===== config.mk =====
export PLATFORM = ihp-sg13g2
export DESIGN_NAME = branch_resolution_queue_flat
export DESIGN_NICKNAME = d
export VERILOG_FILES = /design/src/rtl/mips_core_pkg.sv /design/src/rtl/branch_resolution_queue_if.sv /design/src/rtl/branch_stats_counter.sv /design/src/rtl/branch_resolution_queue.sv /design/src/flat_wrapper.sv
export SDC_FILE = /design/constraint.sdc
export NUM_CORES = 1
export LEC_CHECK = 0
export ABC_AREA = 1
export BUFFER_PORTS_ARGS = -buffer_cell sg13g2_buf_2
export CORE_ASPECT_RATIO = 0.7
export CORE_MARGIN = 30
export CORE_UTILIZATION = 60
export DETAILED_ROUTE_END_ITERATION = 10
export PLACE_DENSITY = 0.82
export SYNTH_ARGS = -nofsm -noshare
export SYNTH_HDL_FRONTEND = slang
export SYNTH_HIERARCHICAL = 1
export SYNTH_SLANG_ARGS = --single-unit

===== constraint.sdc =====
create_clock -name clk -period 5.34 [get_ports clk]
set_input_delay 1.068 -clock clk [delete_from_list [all_inputs] [get_ports clk]]
set_output_delay 1.068 -clock clk [all_outputs]
set_load 0.02 [all_outputs]

===== src/rtl/mips_core_pkg.sv =====
// rtl/mips_core_pkg.sv - shared core types for branch tracking
package mips_core_pkg;

    localparam int ADDR_WIDTH = 32;

    typedef enum logic {
        NOT_TAKEN = 1'b0,
        TAKEN     = 1'b1
    } BranchOutcome;

    typedef struct packed {
        logic [ADDR_WIDTH-1:0] pc;
        logic [ADDR_WIDTH-1:0] target;
        BranchOutcome          prediction;
        BranchOutcome          outcome;
    } brq_entry_t;

    // A taken branch to the wrong place is as much a mispredict as a wrong direction.
    function automatic logic is_mispredict(
        input BranchOutcome          prediction,
        input BranchOutcome          outcome,
        input logic [ADDR_WIDTH-1:0] predicted_target,
        input logic [ADDR_WIDTH-1:0] actual_target
    );
        return (outcome != prediction) ||
               ((outcome == TAKEN) && (actual_target != predicted_target));
    endfunction

endpackage


===== src/rtl/branch_resolution_queue_if.sv =====
// rtl/branch_resolution_queue_if.sv - predict/resolve/feedback bundle of the branch queue
interface branch_resolution_queue_if #(
    parameter int DEPTH = 8
);
    import mips_core_pkg::*;

    localparam int TAG_W = $clog2(DEPTH);

    logic                  i_pred_valid;
    logic [ADDR_WIDTH-1:0] i_pred_pc;
    logic [ADDR_WIDTH-1:0] i_pred_target;
    BranchOutcome          i_pred_prediction;
    logic                  o_pred_ready;
    logic [TAG_W-1:0]      o_pred_tag;

    logic                  i_res_valid;
    logic [TAG_W-1:0]      i_res_tag;
    BranchOutcome          i_res_outcome;
    logic [ADDR_WIDTH-1:0] i_res_target;

    logic                  o_mispredict;
    logic [ADDR_WIDTH-1:0] o_redirect_pc;

    logic                  o_fb_valid;
    logic [ADDR_WIDTH-1:0] o_fb_pc;
    BranchOutcome          o_fb_prediction;
    BranchOutcome          o_fb_outcome;

    logic [31:0]           o_branch_count;
    logic [31:0]           o_mispredict_count;

    modport slave (
        input  i_pred_valid, i_pred_pc, i_pred_target, i_pred_prediction,
        output o_pred_ready, o_pred_tag,
        input  i_res_valid, i_res_tag, i_res_outcome, i_res_target,
        output o_mispredict, o_redirect_pc,
        output o_fb_valid, o_fb_pc, o_fb_prediction, o_fb_outcome,
        output o_branch_count, o_mispredict_count
    );

    modport master (
        output i_pred_valid, i_pred_pc, i_pred_target, i_pred_prediction,
        input  o_pred_ready, o_pred_tag,
        output i_res_valid, i_res_tag, i_res_outcome, i_res_target,
        input  o_mispredict, o_redirect_pc,
        input  o_fb_valid, o_fb_pc, o_fb_prediction, o_fb_outcome,
        input  o_branch_count, o_mispredict_count
    );

endinterface


===== src/rtl/branch_stats_counter.sv =====
// rtl/branch_stats_counter.sv - wrapping retired-branch and mispredict counters
module branch_stats_counter (
    input  logic        clk,
    input  logic        rst_n,
    input  logic        inc_branch,
    input  logic        inc_mispredict,
    output logic [31:0] branch_count,
    output logic [31:0] mispredict_count
);

    always_ff @(posedge clk or negedge rst_n) begin
        if (!rst_n) begin
            branch_count     <= '0;
            mispredict_count <= '0;
        end else begin
            if (inc_branch)
                branch_count <= branch_count + 32'd1;
            if (inc_mispredict)
                mispredict_count <= mispredict_count + 32'd1;
        end
    end

endmodule


===== src/rtl/branch_resolution_queue.sv =====
// rtl/branch_resolution_queue.sv - in-flight branch tracker: mispredict redirect, squash, in-order feedback
module branch_resolution_queue #(
    parameter int DEPTH              = 8,
    parameter int FALLTHROUGH_OFFSET = 8
) (
    input  logic                      clk,
    input  logic                      rst_n,
    branch_resolution_queue_if.slave  bus
);
    import mips_core_pkg::*;

    localparam int TAG_W = $clog2(DEPTH);

    typedef logic [TAG_W:0]   ptr_t;
    typedef logic [TAG_W-1:0] idx_t;

    ptr_t             head;
    ptr_t             tail;
    ptr_t             count;
    idx_t             head_idx;
    idx_t             tail_idx;
    logic [DEPTH-1:0] valid;
    logic [DEPTH-1:0] resolved;
    brq_entry_t       entries [DEPTH];

    logic             res_hit;
    logic             res_misp;
    logic             alloc;
    logic             retire;
    idx_t             res_offset;
    ptr_t             squash_tail;
    logic [ADDR_WIDTH-1:0] redirect_next;

    logic [DEPTH-1:0] alloc_mask;
    logic [DEPTH-1:0] resolve_mask;
    logic [DEPTH-1:0] retire_mask;
    logic [DEPTH-1:0] squash_mask;

    logic                  fb_valid;
    logic [ADDR_WIDTH-1:0] fb_pc;
    BranchOutcome          fb_prediction;
    BranchOutcome          fb_outcome;
    logic                  mispredict;
    logic [ADDR_WIDTH-1:0] redirect_pc;

    assign count    = tail - head;
    assign head_idx = head[TAG_W-1:0];
    assign tail_idx = tail[TAG_W-1:0];

    assign bus.o_pred_ready = (count != ptr_t'(DEPTH));
    assign bus.o_pred_tag   = tail_idx;

    // Stale, squashed and duplicate tags fail this test and leave no trace.
    assign res_hit  = bus.i_res_valid && valid[bus.i_res_tag] && !resolved[bus.i_res_tag];
    assign res_misp = res_hit && is_mispredict(entries[bus.i_res_tag].prediction,
                                               bus.i_res_outcome,
                                               entries[bus.i_res_tag].target,
                                               bus.i_res_target);

    // A wrong-path allocation racing a mispredict must not survive the squash.
    assign alloc  = bus.i_pred_valid && bus.o_pred_ready && !res_misp;
    assign retire = valid[head_idx] && resolved[head_idx];

    // Tail is rebuilt from head so the wrap bit stays consistent.
    assign res_offset  = bus.i_res_tag - head_idx;
    assign squash_tail = head + ptr_t'(res_offset) + ptr_t'(1);

    assign redirect_next = (bus.i_res_outcome == TAKEN)
                         ? bus.i_res_target
                         : entries[bus.i_res_tag].pc + ADDR_WIDTH'(FALLTHROUGH_OFFSET);

    always_comb begin
        alloc_mask   = '0;
        resolve_mask = '0;
        retire_mask  = '0;
        squash_mask  = '0;
        if (alloc)
            alloc_mask[tail_idx] = 1'b1;
        if (res_hit)
            resolve_mask[bus.i_res_tag] = 1'b1;
        if (retire)
            retire_mask[head_idx] = 1'b1;
        for (int i = 0; i < DEPTH; i++) begin
            if (res_misp && (idx_t'(idx_t'(i) - head_idx) > res_offset))
                squash_mask[i] = 1'b1;
        end
    end

    always_ff @(posedge clk or negedge rst_n) begin
        if (!rst_n) begin
            head     <= '0;
            tail     <= '0;
            valid    <= '0;
            resolved <= '0;
        end else begin
            valid    <= (valid & ~squash_mask & ~retire_mask) | alloc_mask;
            resolved <= (resolved | resolve_mask) & ~squash_mask & ~retire_mask & ~alloc_mask;
            if (retire)
                head <= head + ptr_t'(1);
            if (res_misp)
                tail <= squash_tail;
            else if (alloc)
                tail <= tail + ptr_t'(1);
        end
    end

    // Payload needs no reset: valid/resolved gate every read.
    always_ff @(posedge clk) begin
        if (alloc) begin
            entries[tail_idx].pc         <= bus.i_pred_pc;
            entries[tail_idx].target     <= bus.i_pred_target;
            entries[tail_idx].prediction <= bus.i_pred_prediction;
            entries[tail_idx].outcome    <= NOT_TAKEN;
        end
        if (res_hit)
            entries[bus.i_res_tag].outcome <= bus.i_res_outcome;
    end

    always_ff @(posedge clk or negedge rst_n) begin
        if (!rst_n) begin
            fb_valid      <= 1'b0;
            fb_pc         <= '0;
            fb_prediction <= NOT_TAKEN;
            fb_outcome    <= NOT_TAKEN;
            mispredict    <= 1'b0;
            redirect_pc   <= '0;
        end else begin
            fb_valid   <= retire;
            mispredict <= res_misp;
            if (retire) begin
                fb_pc         <= entries[head_idx].pc;
                fb_prediction <= entries[head_idx].prediction;
                fb_outcome    <= entries[head_idx].outcome;
            end
            if (res_misp)
                redirect_pc <= redirect_next;
        end
    end

    assign bus.o_fb_valid      = fb_valid;
    assign bus.o_fb_pc         = fb_pc;
    assign bus.o_fb_prediction = fb_prediction;
    assign bus.o_fb_outcome    = fb_outcome;
    assign bus.o_mispredict    = mispredict;
    assign bus.o_redirect_pc   = redirect_pc;

    branch_stats_counter u_stats (
        .clk              (clk),
        .rst_n            (rst_n),
        .inc_branch       (retire),
        .inc_mispredict   (res_misp),
        .branch_count     (bus.o_branch_count),
        .mispredict_count (bus.o_mispredict_count)
    );

endmodule

===== src/flat_wrapper.sv =====
// flat-port wrapper written by rule: the top's interface ports become plain ports
module branch_resolution_queue_flat import mips_core_pkg::*;
#(
    parameter int DEPTH              = 8,
    parameter int FALLTHROUGH_OFFSET = 8
)
  (clk, rst_n, bus_i_pred_valid, bus_i_pred_pc, bus_i_pred_target, bus_i_pred_prediction, bus_o_pred_ready, bus_o_pred_tag, bus_i_res_valid, bus_i_res_tag, bus_i_res_outcome, bus_i_res_target, bus_o_mispredict, bus_o_redirect_pc, bus_o_fb_valid, bus_o_fb_pc, bus_o_fb_prediction, bus_o_fb_outcome, bus_o_branch_count, bus_o_mispredict_count);
  branch_resolution_queue_if #(.DEPTH(DEPTH)) bus_i ();
  input  logic clk;
  input  logic rst_n;
  input wire logic [$bits(bus_i.i_pred_valid)-1:0] bus_i_pred_valid;
  input wire logic [$bits(bus_i.i_pred_pc)-1:0] bus_i_pred_pc;
  input wire logic [$bits(bus_i.i_pred_target)-1:0] bus_i_pred_target;
  input wire logic [$bits(bus_i.i_pred_prediction)-1:0] bus_i_pred_prediction;
  output wire logic [$bits(bus_i.o_pred_ready)-1:0] bus_o_pred_ready;
  output wire logic [$bits(bus_i.o_pred_tag)-1:0] bus_o_pred_tag;
  input wire logic [$bits(bus_i.i_res_valid)-1:0] bus_i_res_valid;
  input wire logic [$bits(bus_i.i_res_tag)-1:0] bus_i_res_tag;
  input wire logic [$bits(bus_i.i_res_outcome)-1:0] bus_i_res_outcome;
  input wire logic [$bits(bus_i.i_res_target)-1:0] bus_i_res_target;
  output wire logic [$bits(bus_i.o_mispredict)-1:0] bus_o_mispredict;
  output wire logic [$bits(bus_i.o_redirect_pc)-1:0] bus_o_redirect_pc;
  output wire logic [$bits(bus_i.o_fb_valid)-1:0] bus_o_fb_valid;
  output wire logic [$bits(bus_i.o_fb_pc)-1:0] bus_o_fb_pc;
  output wire logic [$bits(bus_i.o_fb_prediction)-1:0] bus_o_fb_prediction;
  output wire logic [$bits(bus_i.o_fb_outcome)-1:0] bus_o_fb_outcome;
  output wire logic [$bits(bus_i.o_branch_count)-1:0] bus_o_branch_count;
  output wire logic [$bits(bus_i.o_mispredict_count)-1:0] bus_o_mispredict_count;
  assign bus_i.i_pred_valid = bus_i_pred_valid;
  assign bus_i.i_pred_pc = bus_i_pred_pc;
  assign bus_i.i_pred_target = bus_i_pred_target;
  assign bus_i.i_pred_prediction = bus_i_pred_prediction;
  assign bus_o_pred_ready = bus_i.o_pred_ready;
  assign bus_o_pred_tag = bus_i.o_pred_tag;
  assign bus_i.i_res_valid = bus_i_res_valid;
  assign bus_i.i_res_tag = bus_i_res_tag;
  assign bus_i.i_res_outcome = bus_i_res_outcome;
  assign bus_i.i_res_target = bus_i_res_target;
  assign bus_o_mispredict = bus_i.o_mispredict;
  assign bus_o_redirect_pc = bus_i.o_redirect_pc;
  assign bus_o_fb_valid = bus_i.o_fb_valid;
  assign bus_o_fb_pc = bus_i.o_fb_pc;
  assign bus_o_fb_prediction = bus_i.o_fb_prediction;
  assign bus_o_fb_outcome = bus_i.o_fb_outcome;
  assign bus_o_branch_count = bus_i.o_branch_count;
  assign bus_o_mispredict_count = bus_i.o_mispredict_count;
  branch_resolution_queue #(.DEPTH(DEPTH), .FALLTHROUGH_OFFSET(FALLTHROUGH_OFFSET)) u_core (.clk(clk), .rst_n(rst_n), .bus(bus_i));
endmodule

==> results.txt, run 1 <==
Outcome = finished with violations
Failing checks = max-fanout violations
Clock Latency Late Sink = 340 ps
Total track usage = 0.137
CP max FO = 8
Largest net degree at the start of global routing = 17
CP dominant cell by count = nand2_1
Ports = 241
Drt first pass iters = 5
Maximum vdd drop = 14.2 mV
Dpl hpwl = 121000 µm
Fin crit share = 0.930
Finish-stage setup viols = 0
Max-fanout violation count = 1
Final Critical Period = 4960 ps
Max-slew violation count = 0
Mux contribution to synthesized area = 0.0130
Max cap viols = 0
P&R area growth vs syn = 19.6%
Top cells by count, synth = nand2_1 (766), dfrbpq_1 (684), o21ai_1 (662), inv_1 (293), a22oi_1 (178)
Yosys cell types = 37
Layout net count = 4808
Pwr per Cell Area = 273 nW/µm²
Pre-CTS WS = 108 ps
Clk sinks = 684
CTS Buf Count = 103
Fin util = 0.720
#FFs+latches synth = 684
Hold Crit Class = reg -> reg
Startpoint types = input pin
Post-synthesis compound-gate area fraction = 0.175
CTS Root Cell = buf_16
Most frequent cell after synthesis = nand2_1
Port-buffer cells = 240
Crit path DAT = 5180 ps
Unrepaired setup endpoints after global routing = no
WP buf/inv = 6
Worst Tran Pin Value = 756 ps
Vias in the first global route = 29500
Yosys top cell area share = 0.556
Share of layout cells above drive strength 1 = 0.0951
Yosys warnings = 5
Post-route ant nets = 0
Mapped Cells = 3677
# fillers = 4432
Max clock buf depth = 3
Top cells by area, synth = dfrbpq_1 (56%), o21ai_1 (10%), nand2_1 (9.2%)
Xor/xnor share of the synthesized area = 0.0195
Crit path capture type = register
Vias per cell = 6.47
Vias = 30500
WS Path Type = in -> reg
Slowest CP cell = buf_1
Final TNS setup = 0 ps
Critical Path Max Stage Delay = 240 ps
Cell family with most CP delay = simple AND/OR/NAND/NOR gates
Seq/Total Area, Yosys = 0.556
Leakage = 2230 nW
FMAX = 201 MHz
Core ar. = 100000 µm²
Die W = 439 µm
Die height = 325 µm
Mean Syn Cell Area = 16.4 µm²
Htree depth = 4
Routed WL = 156000 µm
Die Area = 143000 µm²
Std-Cell Rows = 70
Simple-Gate Fraction of Synth Area = 0.165
Top FF cell, synth = dfrbpq_1
Grt ovf = 0
N_diodes = 0
First-pass GRT wire length = 227000 µm
Initial cell density of the core = 0.602
Initial antenna violation count = 0
Largest family of logic cells by synthesized area = compound AO/OA/AOI/OAI gates
Post-route worst setup slack = 376 ps
Clock skew = 8.75 ps
WL/cell = 33.1 µm
Slew margin rel. = 0.698
CTS tree = built
Initial DRC Count = 2530
N_taps = 0
Hold Fails Final Rpt = 0
Yosys top cell by area = dfrbpq_1
Flop-to-flop setup slack = 1460 ps
Worst-path clk slew = 20 ps
GPL Wtd Cong = 0.541
Hold buffers post-CTS = 0
Worst path required time = 5550 ps
Cell Area, Synth = 60200 µm²
Drt drc = 0
-- sequential cells by signal (all words and copies together), names as in the netlist --
signal / cells
u_core/tail: 4
u_core/head: 4
u_core/entries: 528
u_core/u_stats/mispredict_count: 32
u_core/bus.o_fb_outcome: 1
u_core/bus.o_fb_prediction: 1
u_core/bus.o_fb_pc: 32
u_core/bus.o_mispredict: 1
u_core/u_stats/branch_count: 32
u_core/valid: 8
u_core/bus.o_fb_valid: 1
u_core/resolved: 8
u_core/bus.o_redirect_pc: 32
-- cell usage in the layout, fill, tap and decap left out, drive strengths merged --
master  instances
nand2         775
buf           769
dfrbpq        684
o21ai         662
tiehi         528
inv           301
a22oi         178
a21oi         142
nor2          134
a221oi         86
nand3          76
xnor2          66
nor2b          65
nand4          61
mux2           43
nor3           35
nor4           25
and2           19
nand2b         19
xor2           15
nand3b          9
and4            8
a21o            7
and3            4
or4             1
-- timing repair --
item,CTS,global route
setup endpoints to repair,0,3
gates resized for setup,0,1
setup buffers,0,1
-- per-stage QoR --
| stage | instances | cell area (µm²) | hold WS [ps] | power, mW |
|---|---|---|---|---|
| 6_report | 4712 | 72000 | 273 | 19.6 |
| 5_1_grt | 4712 | 72000 | 296 | 20.3 |
| 3_3_place_gp | 4597 | 66900 | 266 | 14.6 |
| 3_5_place_dp | 4597 | 66900 | 270 | 14.8 |
| 2_1_floorplan | 4204 | 64100 | 266 | 13.1 |
| 4_1_cts | 4711 | 72000 | 277 | 19.5 |
-- path summary, 6_finish.rpt --
path	cells past startpoint	end	from
setup / recovery	37	u_core/u_stats/mispredict_count[30]	bus_i_res_tag[2]
hold / removal	1	u_core/u_stats/mispredict_count[31]	u_core/u_stats/mispredict_count[31]
setup reg to reg	21	u_core/u_stats/branch_count[27]	u_core/head[1]
hold reg to reg	1	u_core/u_stats/mispredict_count[31]	u_core/u_stats/mispredict_count[31]
max in group asynchronous	6	u_core/bus.o_redirect_pc[12]	rst_n
min in group asynchronous	1	u_core/u_stats/mispredict_count[8]	rst_n
-- cells by family (layout without fill, tap and decap cells) --
logic type      Yosys count  after routing
simple gates           1231           1231
flops                   684            684
other cells               1            528
mux                      43             43
xor+xnor                 81             81
buf+inv                 562           1070
compound gates         1075           1075
-- where the power goes --
part           total [mW]  internal [mW]  switching (mW)
combinational        4.07           1.50            2.57
clock                4.64           3.07            1.57
sequential           10.9           9.85            1.07
total                19.6           14.4            5.21
-- area by class of cell --
cell class / count / area [µm²] / share of cell area
flip-flops and latches: 684 / 33500 / 0.465
multi-input cells: 2430 / 22500 / 0.312
repair buffers: 656 / 5400 / 0.0750
clock buffers: 113 / 5130 / 0.0712
tie cells: 528 / 3830 / 0.0532
inverters: 300 / 1670 / 0.0232
clock inverters: 1 / 10.9 / 0.000151
-- per-layer routing --
metal   up-vias  track usage  routed length [µm]
Metal3     1657        0.235               72100
Metal1    14600            -                   -
Metal2    14100        0.313               70700
Metal5        -     0.000811                 997
Metal4       88      0.00750               12300
Power figures use the tool's default switching activity.
==> inputs of run 2 (changes only) <==
--- a/config.mk
+++ b/config.mk
@@ -11,8 +11,7 @@
 export CORE_MARGIN = 30
 export CORE_UTILIZATION = 60
 export DETAILED_ROUTE_END_ITERATION = 10
-export PLACE_DENSITY = 0.82
+export PLACE_DENSITY = 0.81
 export SYNTH_ARGS = -nofsm -noshare
 export SYNTH_HDL_FRONTEND = slang
-export SYNTH_HIERARCHICAL = 1
 export SYNTH_SLANG_ARGS = --single-unit
==> results.txt, run 2 <==
Outcome = finished with violations
Failing checks = max-fanout violations
Vias per cell = 6.40
Layout net count = 5596
P&R area growth vs syn = 15.5%
Sw Ratio = 0.293
Seq pwr share = 0.519
Post-route ant nets = 0
Clock share of power = 0.224
Hold Fails Final Rpt = 0
Maximum vdd drop = 22.3 mV
Hold buffers post-CTS = 0
CTS resizes = 0
Yosys top cell area share = 0.498
Leakage = 2600 nW
Placed cell areas = 72600 µm²
Finish-stage setup viols = 0
Largest register by flop count = u_core.entries
Grt ovf = 0
Top cells by count, synth = nand2_1 (1227), dfrbpq_1 (684), nand3_1 (534), inv_1 (297), o21ai_1 (261)
Routed WL = 183000 µm
Max cap viols = 0
WL/cell = 33.3 µm
Std-Cell Rows = 74
CP max FO = 8
Unrepaired setup endpoints after global routing = no
Largest net degree at the start of global routing = 17
Yosys warnings = 1
Commonest non-fill, non-tap cell in the layout = nand2_1
Total track usage = 0.147
Seq/Total Area, Yosys = 0.498
Core ar. = 112000 µm²
N_taps = 0
Max clock buf depth = 3
Ports = 241
Die height = 340 µm
Pwr per Cell Area = 269 nW/µm²
Vias = 35200
CTS tree = built
FMAX = 221 MHz
Drt first pass iters = 8
Worst path required time = 5560 ps
Yosys top cell by area = dfrbpq_1
WS Path Type = in -> reg
Most frequent cells in the layout = nand2_1 (1227), dfrbpq_1 (684), nand3_1 (534)
Dpl hpwl = 142000 µm
GPL Wtd Cong = 0.558
Die W = 460 µm
Fin area = 77800 µm²
Final TNS setup = 0 ps
Worst Tran Pin Value = 1070 ps
Crit path DAT = 4750 ps
N_diodes = 0
Setup bufs post-CTS = 0
Mapped Cells = 4540
Max-fanout violation count = 1
Clk sinks = 684
Int Pwr = 14.8 mW
Drt drc = 0
#FFs+latches synth = 684
CTS Root Cell = buf_16
Mean Syn Cell Area = 14.8 µm²
Cell Area, Synth = 67300 µm²
Top cells by area, synth = dfrbpq_1 (50%), nand2_1 (13%), nand3_1 (7.2%)
Worst-path clk slew = 20 ps
Switching power = 6.11 mW
Hold_ws = 273 ps
Yosys cell types = 41
Vias in the first global route = 34000
Htree depth = 4
Max reg flops = 528
Initial cell density of the core = 0.602
Crit path capture type = register
Port-buffer cells = 240
Gate power share = 0.256
Hold Crit Class = reg -> reg
Hold Crit Depth = 1
Worst Reg-to-Reg Cells = 13
Clock Latency Late Sink = 350 ps
Share of layout cells above drive strength 1 = 0.0791
Most frequent cell after synthesis = nand2_1
Fin crit share = 0.848
First-pass GRT wire length = 265000 µm
Final Power = 20.9 mW
Initial antenna violation count = 0
Initial DRC Count = 2948
Max-slew violation count = 0
CTS Buf Count = 103
Top FF cell, synth = dfrbpq_1
Fin util = 0.695
Clock skew = 15.0 ps
Startpoint types = input pin
Die Area = 157000 µm²
Final Critical Period = 4530 ps
Slew margin rel. = 0.572
[run 2: path summary, 6_finish.rpt]
path / end / from / slack [ps]
min in group asynchronous: u_core.u_stats.branch_count[27] / rst_n / 940
worst min-delay path: u_core.u_stats.branch_count[31] / u_core.u_stats.branch_count[31] / 270
max in group asynchronous: u_core.bus.o_fb_pc[5] / rst_n / 3390
worst max register to register: u_core.bus.o_fb_pc[17] / u_core.head[1] / 1560
worst min register to register: u_core.u_stats.branch_count[31] / u_core.u_stats.branch_count[31] / 270
worst max-delay path: u_core.entries[3][38] / bus_i_res_tag[2] / 810
[run 2: power by group through the flow]
stage	clock (mW)	combinational [mW]	sequential [mW]
after floorplan	0	3.30	10.6
after global placement	0	5.02	10.8
after detailed placement	0	5.16	10.8
after CTS	4.66	5.22	10.8
after global routing	4.83	5.81	11.0
final	4.68	5.35	10.8
[run 2: worst max-delay path, cell delays in order]
cell     delay [ps]
buf_2           160
inv_8            60
buf_1           210
buf_1           240
buf_1           250
buf_1           220
a21oi_1         100
o21ai_1          80
nand3_1         420
a22oi_1         190
o21ai_1          70
nor2_1          110
nand3_1         130
nand2_1         160
buf_2           170
nand4_1         520
buf_4           250
buf_1           200
nand2_1          70
nand2_1          60
[run 2: cells by family (layout without fill, tap and decap cells)]
group,after synthesis,after routing,share of synthesized area
AO/OA/AOI/OAI,732,732,0.109
AND/OR/NAND/NOR,2260,2260,0.270
XOR/XNOR,79,79,0.0170
flip-flops,684,684,0.498
multiplexers,52,52,0.0140
buffers and inverters,732,1165,0.0925
other,1,528,0.000108
[run 2: final cells by class]
class                   count  area, µm²
tie cells                 528       3830
multi-input cells        3123      27600
flip-flops and latches    684      33500
repair buffers            744       5930
clock buffers             113       5130
fillers                  5205      34100
inverters                 307       1770
clock inverters             1       10.9
[run 2: per-layer routing]
metal	up-vias	wire length [µm]	track usage	share of wire
Metal5	-	2640	0.00506	0.014
Metal4	149	15000	0.0104	0.082
Metal3	2126	87100	0.257	0.48
Metal2	16100	78400	0.321	0.43
Metal1	16800	-	-	-
[run 2: stage by stage]
step	std cells	worst slack, ps
floorplan	5067	2300
global placement	5386	658
detailed placement	5386	591
CTS	5500	1010
global route	5500	719
finish	5500	812
==> inputs of run 3 (changes only) <==
==> constraint.sdc (replaced) <==
create_clock -name clk -period 4.48 [get_ports clk]
set_input_delay 0.896 -clock clk [delete_from_list [all_inputs] [get_ports clk]]
set_output_delay 0.896 -clock clk [all_outputs]
set_load 0.02 [all_outputs]
==> results.txt, run 3 (synthesized netlist as in run 2, its figures left out) <==
Grt ovf = 0
Unrepaired setup endpoints after global routing = no
Maximum vdd drop = 11.7 mV
Clock skew = 10.8 ps
GPL Wtd Cong = 0.546
Switching power = 7.26 mW
Std-Cell Rows = 74
Drt drc = 0
WS Path Type = in -> reg
Worst Tran Pin Value = 971 ps
Seq pwr share = 0.519
Clk sinks = 684
Clock share of power = 0.223
WL/cell = 32.8 µm
Int Pwr = 17.7 mW
Startpoint types = input pin
DR WL Metal4 = 14500 µm
Post-route ant nets = 0
Crit path capture type = register
Leakage = 2570 nW
Slowest CP cell = nor2_1
Max-slew violation count = 0
Dpl hpwl = 142000 µm
N_taps = 0
Total track usage = 0.146
Largest net degree at the start of global routing = 17
Vias per cell = 6.33
Die Area = 157000 µm²
Hold buffers post-CTS = 0
First-pass GRT wire length = 264000 µm
Port-buffer cells = 240
Final TNS setup = 0 ps
Max-fanout violation count = 1
Sw Ratio = 0.291
Worst path required time = 4700 ps
P&R area growth vs syn = 16.4%
Share of layout cells above drive strength 1 = 0.0828
Vias = 35100
CTS Root Cell = buf_16
Drt first pass iters = 5
Die W = 460 µm
Failing checks = max-fanout violations
Wl on Metal2 = 79500 µm
CTS Buf Count = 103
Largest register by flop count = u_core.entries
Metal3 wire len = 85900 µm
Outcome = finished with violations
Vias in the first global route = 34000
Die height = 340 µm
Crit path DAT = 4540 ps
Setup bufs post-CTS = 0
Routed WL = 182000 µm
CP max FO = 8
Htree depth = 4
Max reg flops = 528
CTS resizes = 0
N_diodes = 0
Clock Latency Late Sink = 340 ps
Initial antenna violation count = 0
Initial cell density of the core = 0.602
Hold Crit Class = reg -> reg
Commonest non-fill, non-tap cell in the layout = nand2_1
Slew margin rel. = 0.613
Core ar. = 112000 µm²
Placed cell areas = 73200 µm²
CP dominant cell by count = buf_1
Final Critical Period = 4320 ps
Pwr per Cell Area = 318 nW/µm²
Critical path cell sequence = buf_2, buf_1, nand2_2, nor2_1, buf_2, buf_1, nand2_1, nand4_1, nand2b_1, nand4_1, or2_1, nor3_1, nand3_1, nand2_1, buf_1, nand4_1, buf_1, buf_1, nand2_1, nand2_1
Placed insts = 5428
CTS tree = built
Most frequent cells in the layout = nand2_1 (1227), dfrbpq_1 (684), nand3_1 (534)
Non-Filler Instances = 5542
Critical Path Max Stage Delay = 410 ps
Initial DRC Count = 2807
Max clock buf depth = 3
Finish-stage setup viols = 0
FMAX = 232 MHz
Fin crit share = 0.964
Fin area = 78400 µm²
Max cap viols = 0
Ports = 241
Hold Fails Final Rpt = 0
Gate power share = 0.258
Layout net count = 5638
Worst-path clk slew = 30 ps
==> run 3: worst max-delay path: cells and delay by family <==
kind / cells / cell delay [ps]
simple gates: 13 / 1980
buf+inv: 7 / 1620
==> run 3: area by class of cell <==
class / count / area [µm²]
inverters: 307 / 1770
clock buffers: 113 / 5130
clock inverters: 1 / 10.9
repair buffers: 786 / 6530
tie cells: 528 / 3830
flip-flops and latches: 684 / 33500
multi-input cells: 3123 / 27600
fillers: 5263 / 33500
==> run 3: final timing paths <==
check                                             endpoint  slack (ps)  cells after the start                       startpoint
hold reg to reg            u_core.u_stats.branch_count[31]         280                      1  u_core.u_stats.branch_count[31]
hold / removal             u_core.u_stats.branch_count[31]         280                      1  u_core.u_stats.branch_count[31]
setup / recovery                     u_core.entries[6][48]         160                     20                 bus_i_res_tag[1]
min in group asynchronous  u_core.u_stats.branch_count[26]         790                      1                            rst_n
setup reg to reg                    u_core.bus.o_fb_pc[15]        1190                     13                   u_core.head[1]
max in group asynchronous      u_core.bus.o_redirect_pc[4]        2720                      5                            rst_n
==> run 3: power groups by stage <==
stage | registers [mW] | logic (mW) | clock network, mW
after floorplan | 12.7 | 3.94 | 0
after global placement | 12.9 | 6.02 | 0
final | 12.9 | 6.43 | 5.56
after CTS | 12.9 | 6.28 | 5.53
after detailed placement | 12.9 | 6.21 | 0
after global routing | 13.1 | 6.98 | 5.75
==> run 3: per-stage QoR <==
stage	worst slack, ps	util	power (mW)	hold WS, ps
after floorplan	1610	-	16.6	266
after global placement	79.3	0.655	18.9	266
after detailed placement	53.7	0.655	19.1	281
after CTS	381	0.701	24.7	289
after global routing	37.7	0.701	25.8	300
final	161	0.701	24.9	284
==> run 3: metal layers <==
| metal | vias up | part of all wire | GRT usage |
|---|---|---|---|
| Metal1 | 16900 | - | - |
| Metal2 | 16000 | 0.44 | 0.321 |
| Metal3 | 2037 | 0.47 | 0.252 |
| Metal4 | 99 | 0.080 | 0.0115 |
| Metal5 | - | 0.0095 | 0.00365 |
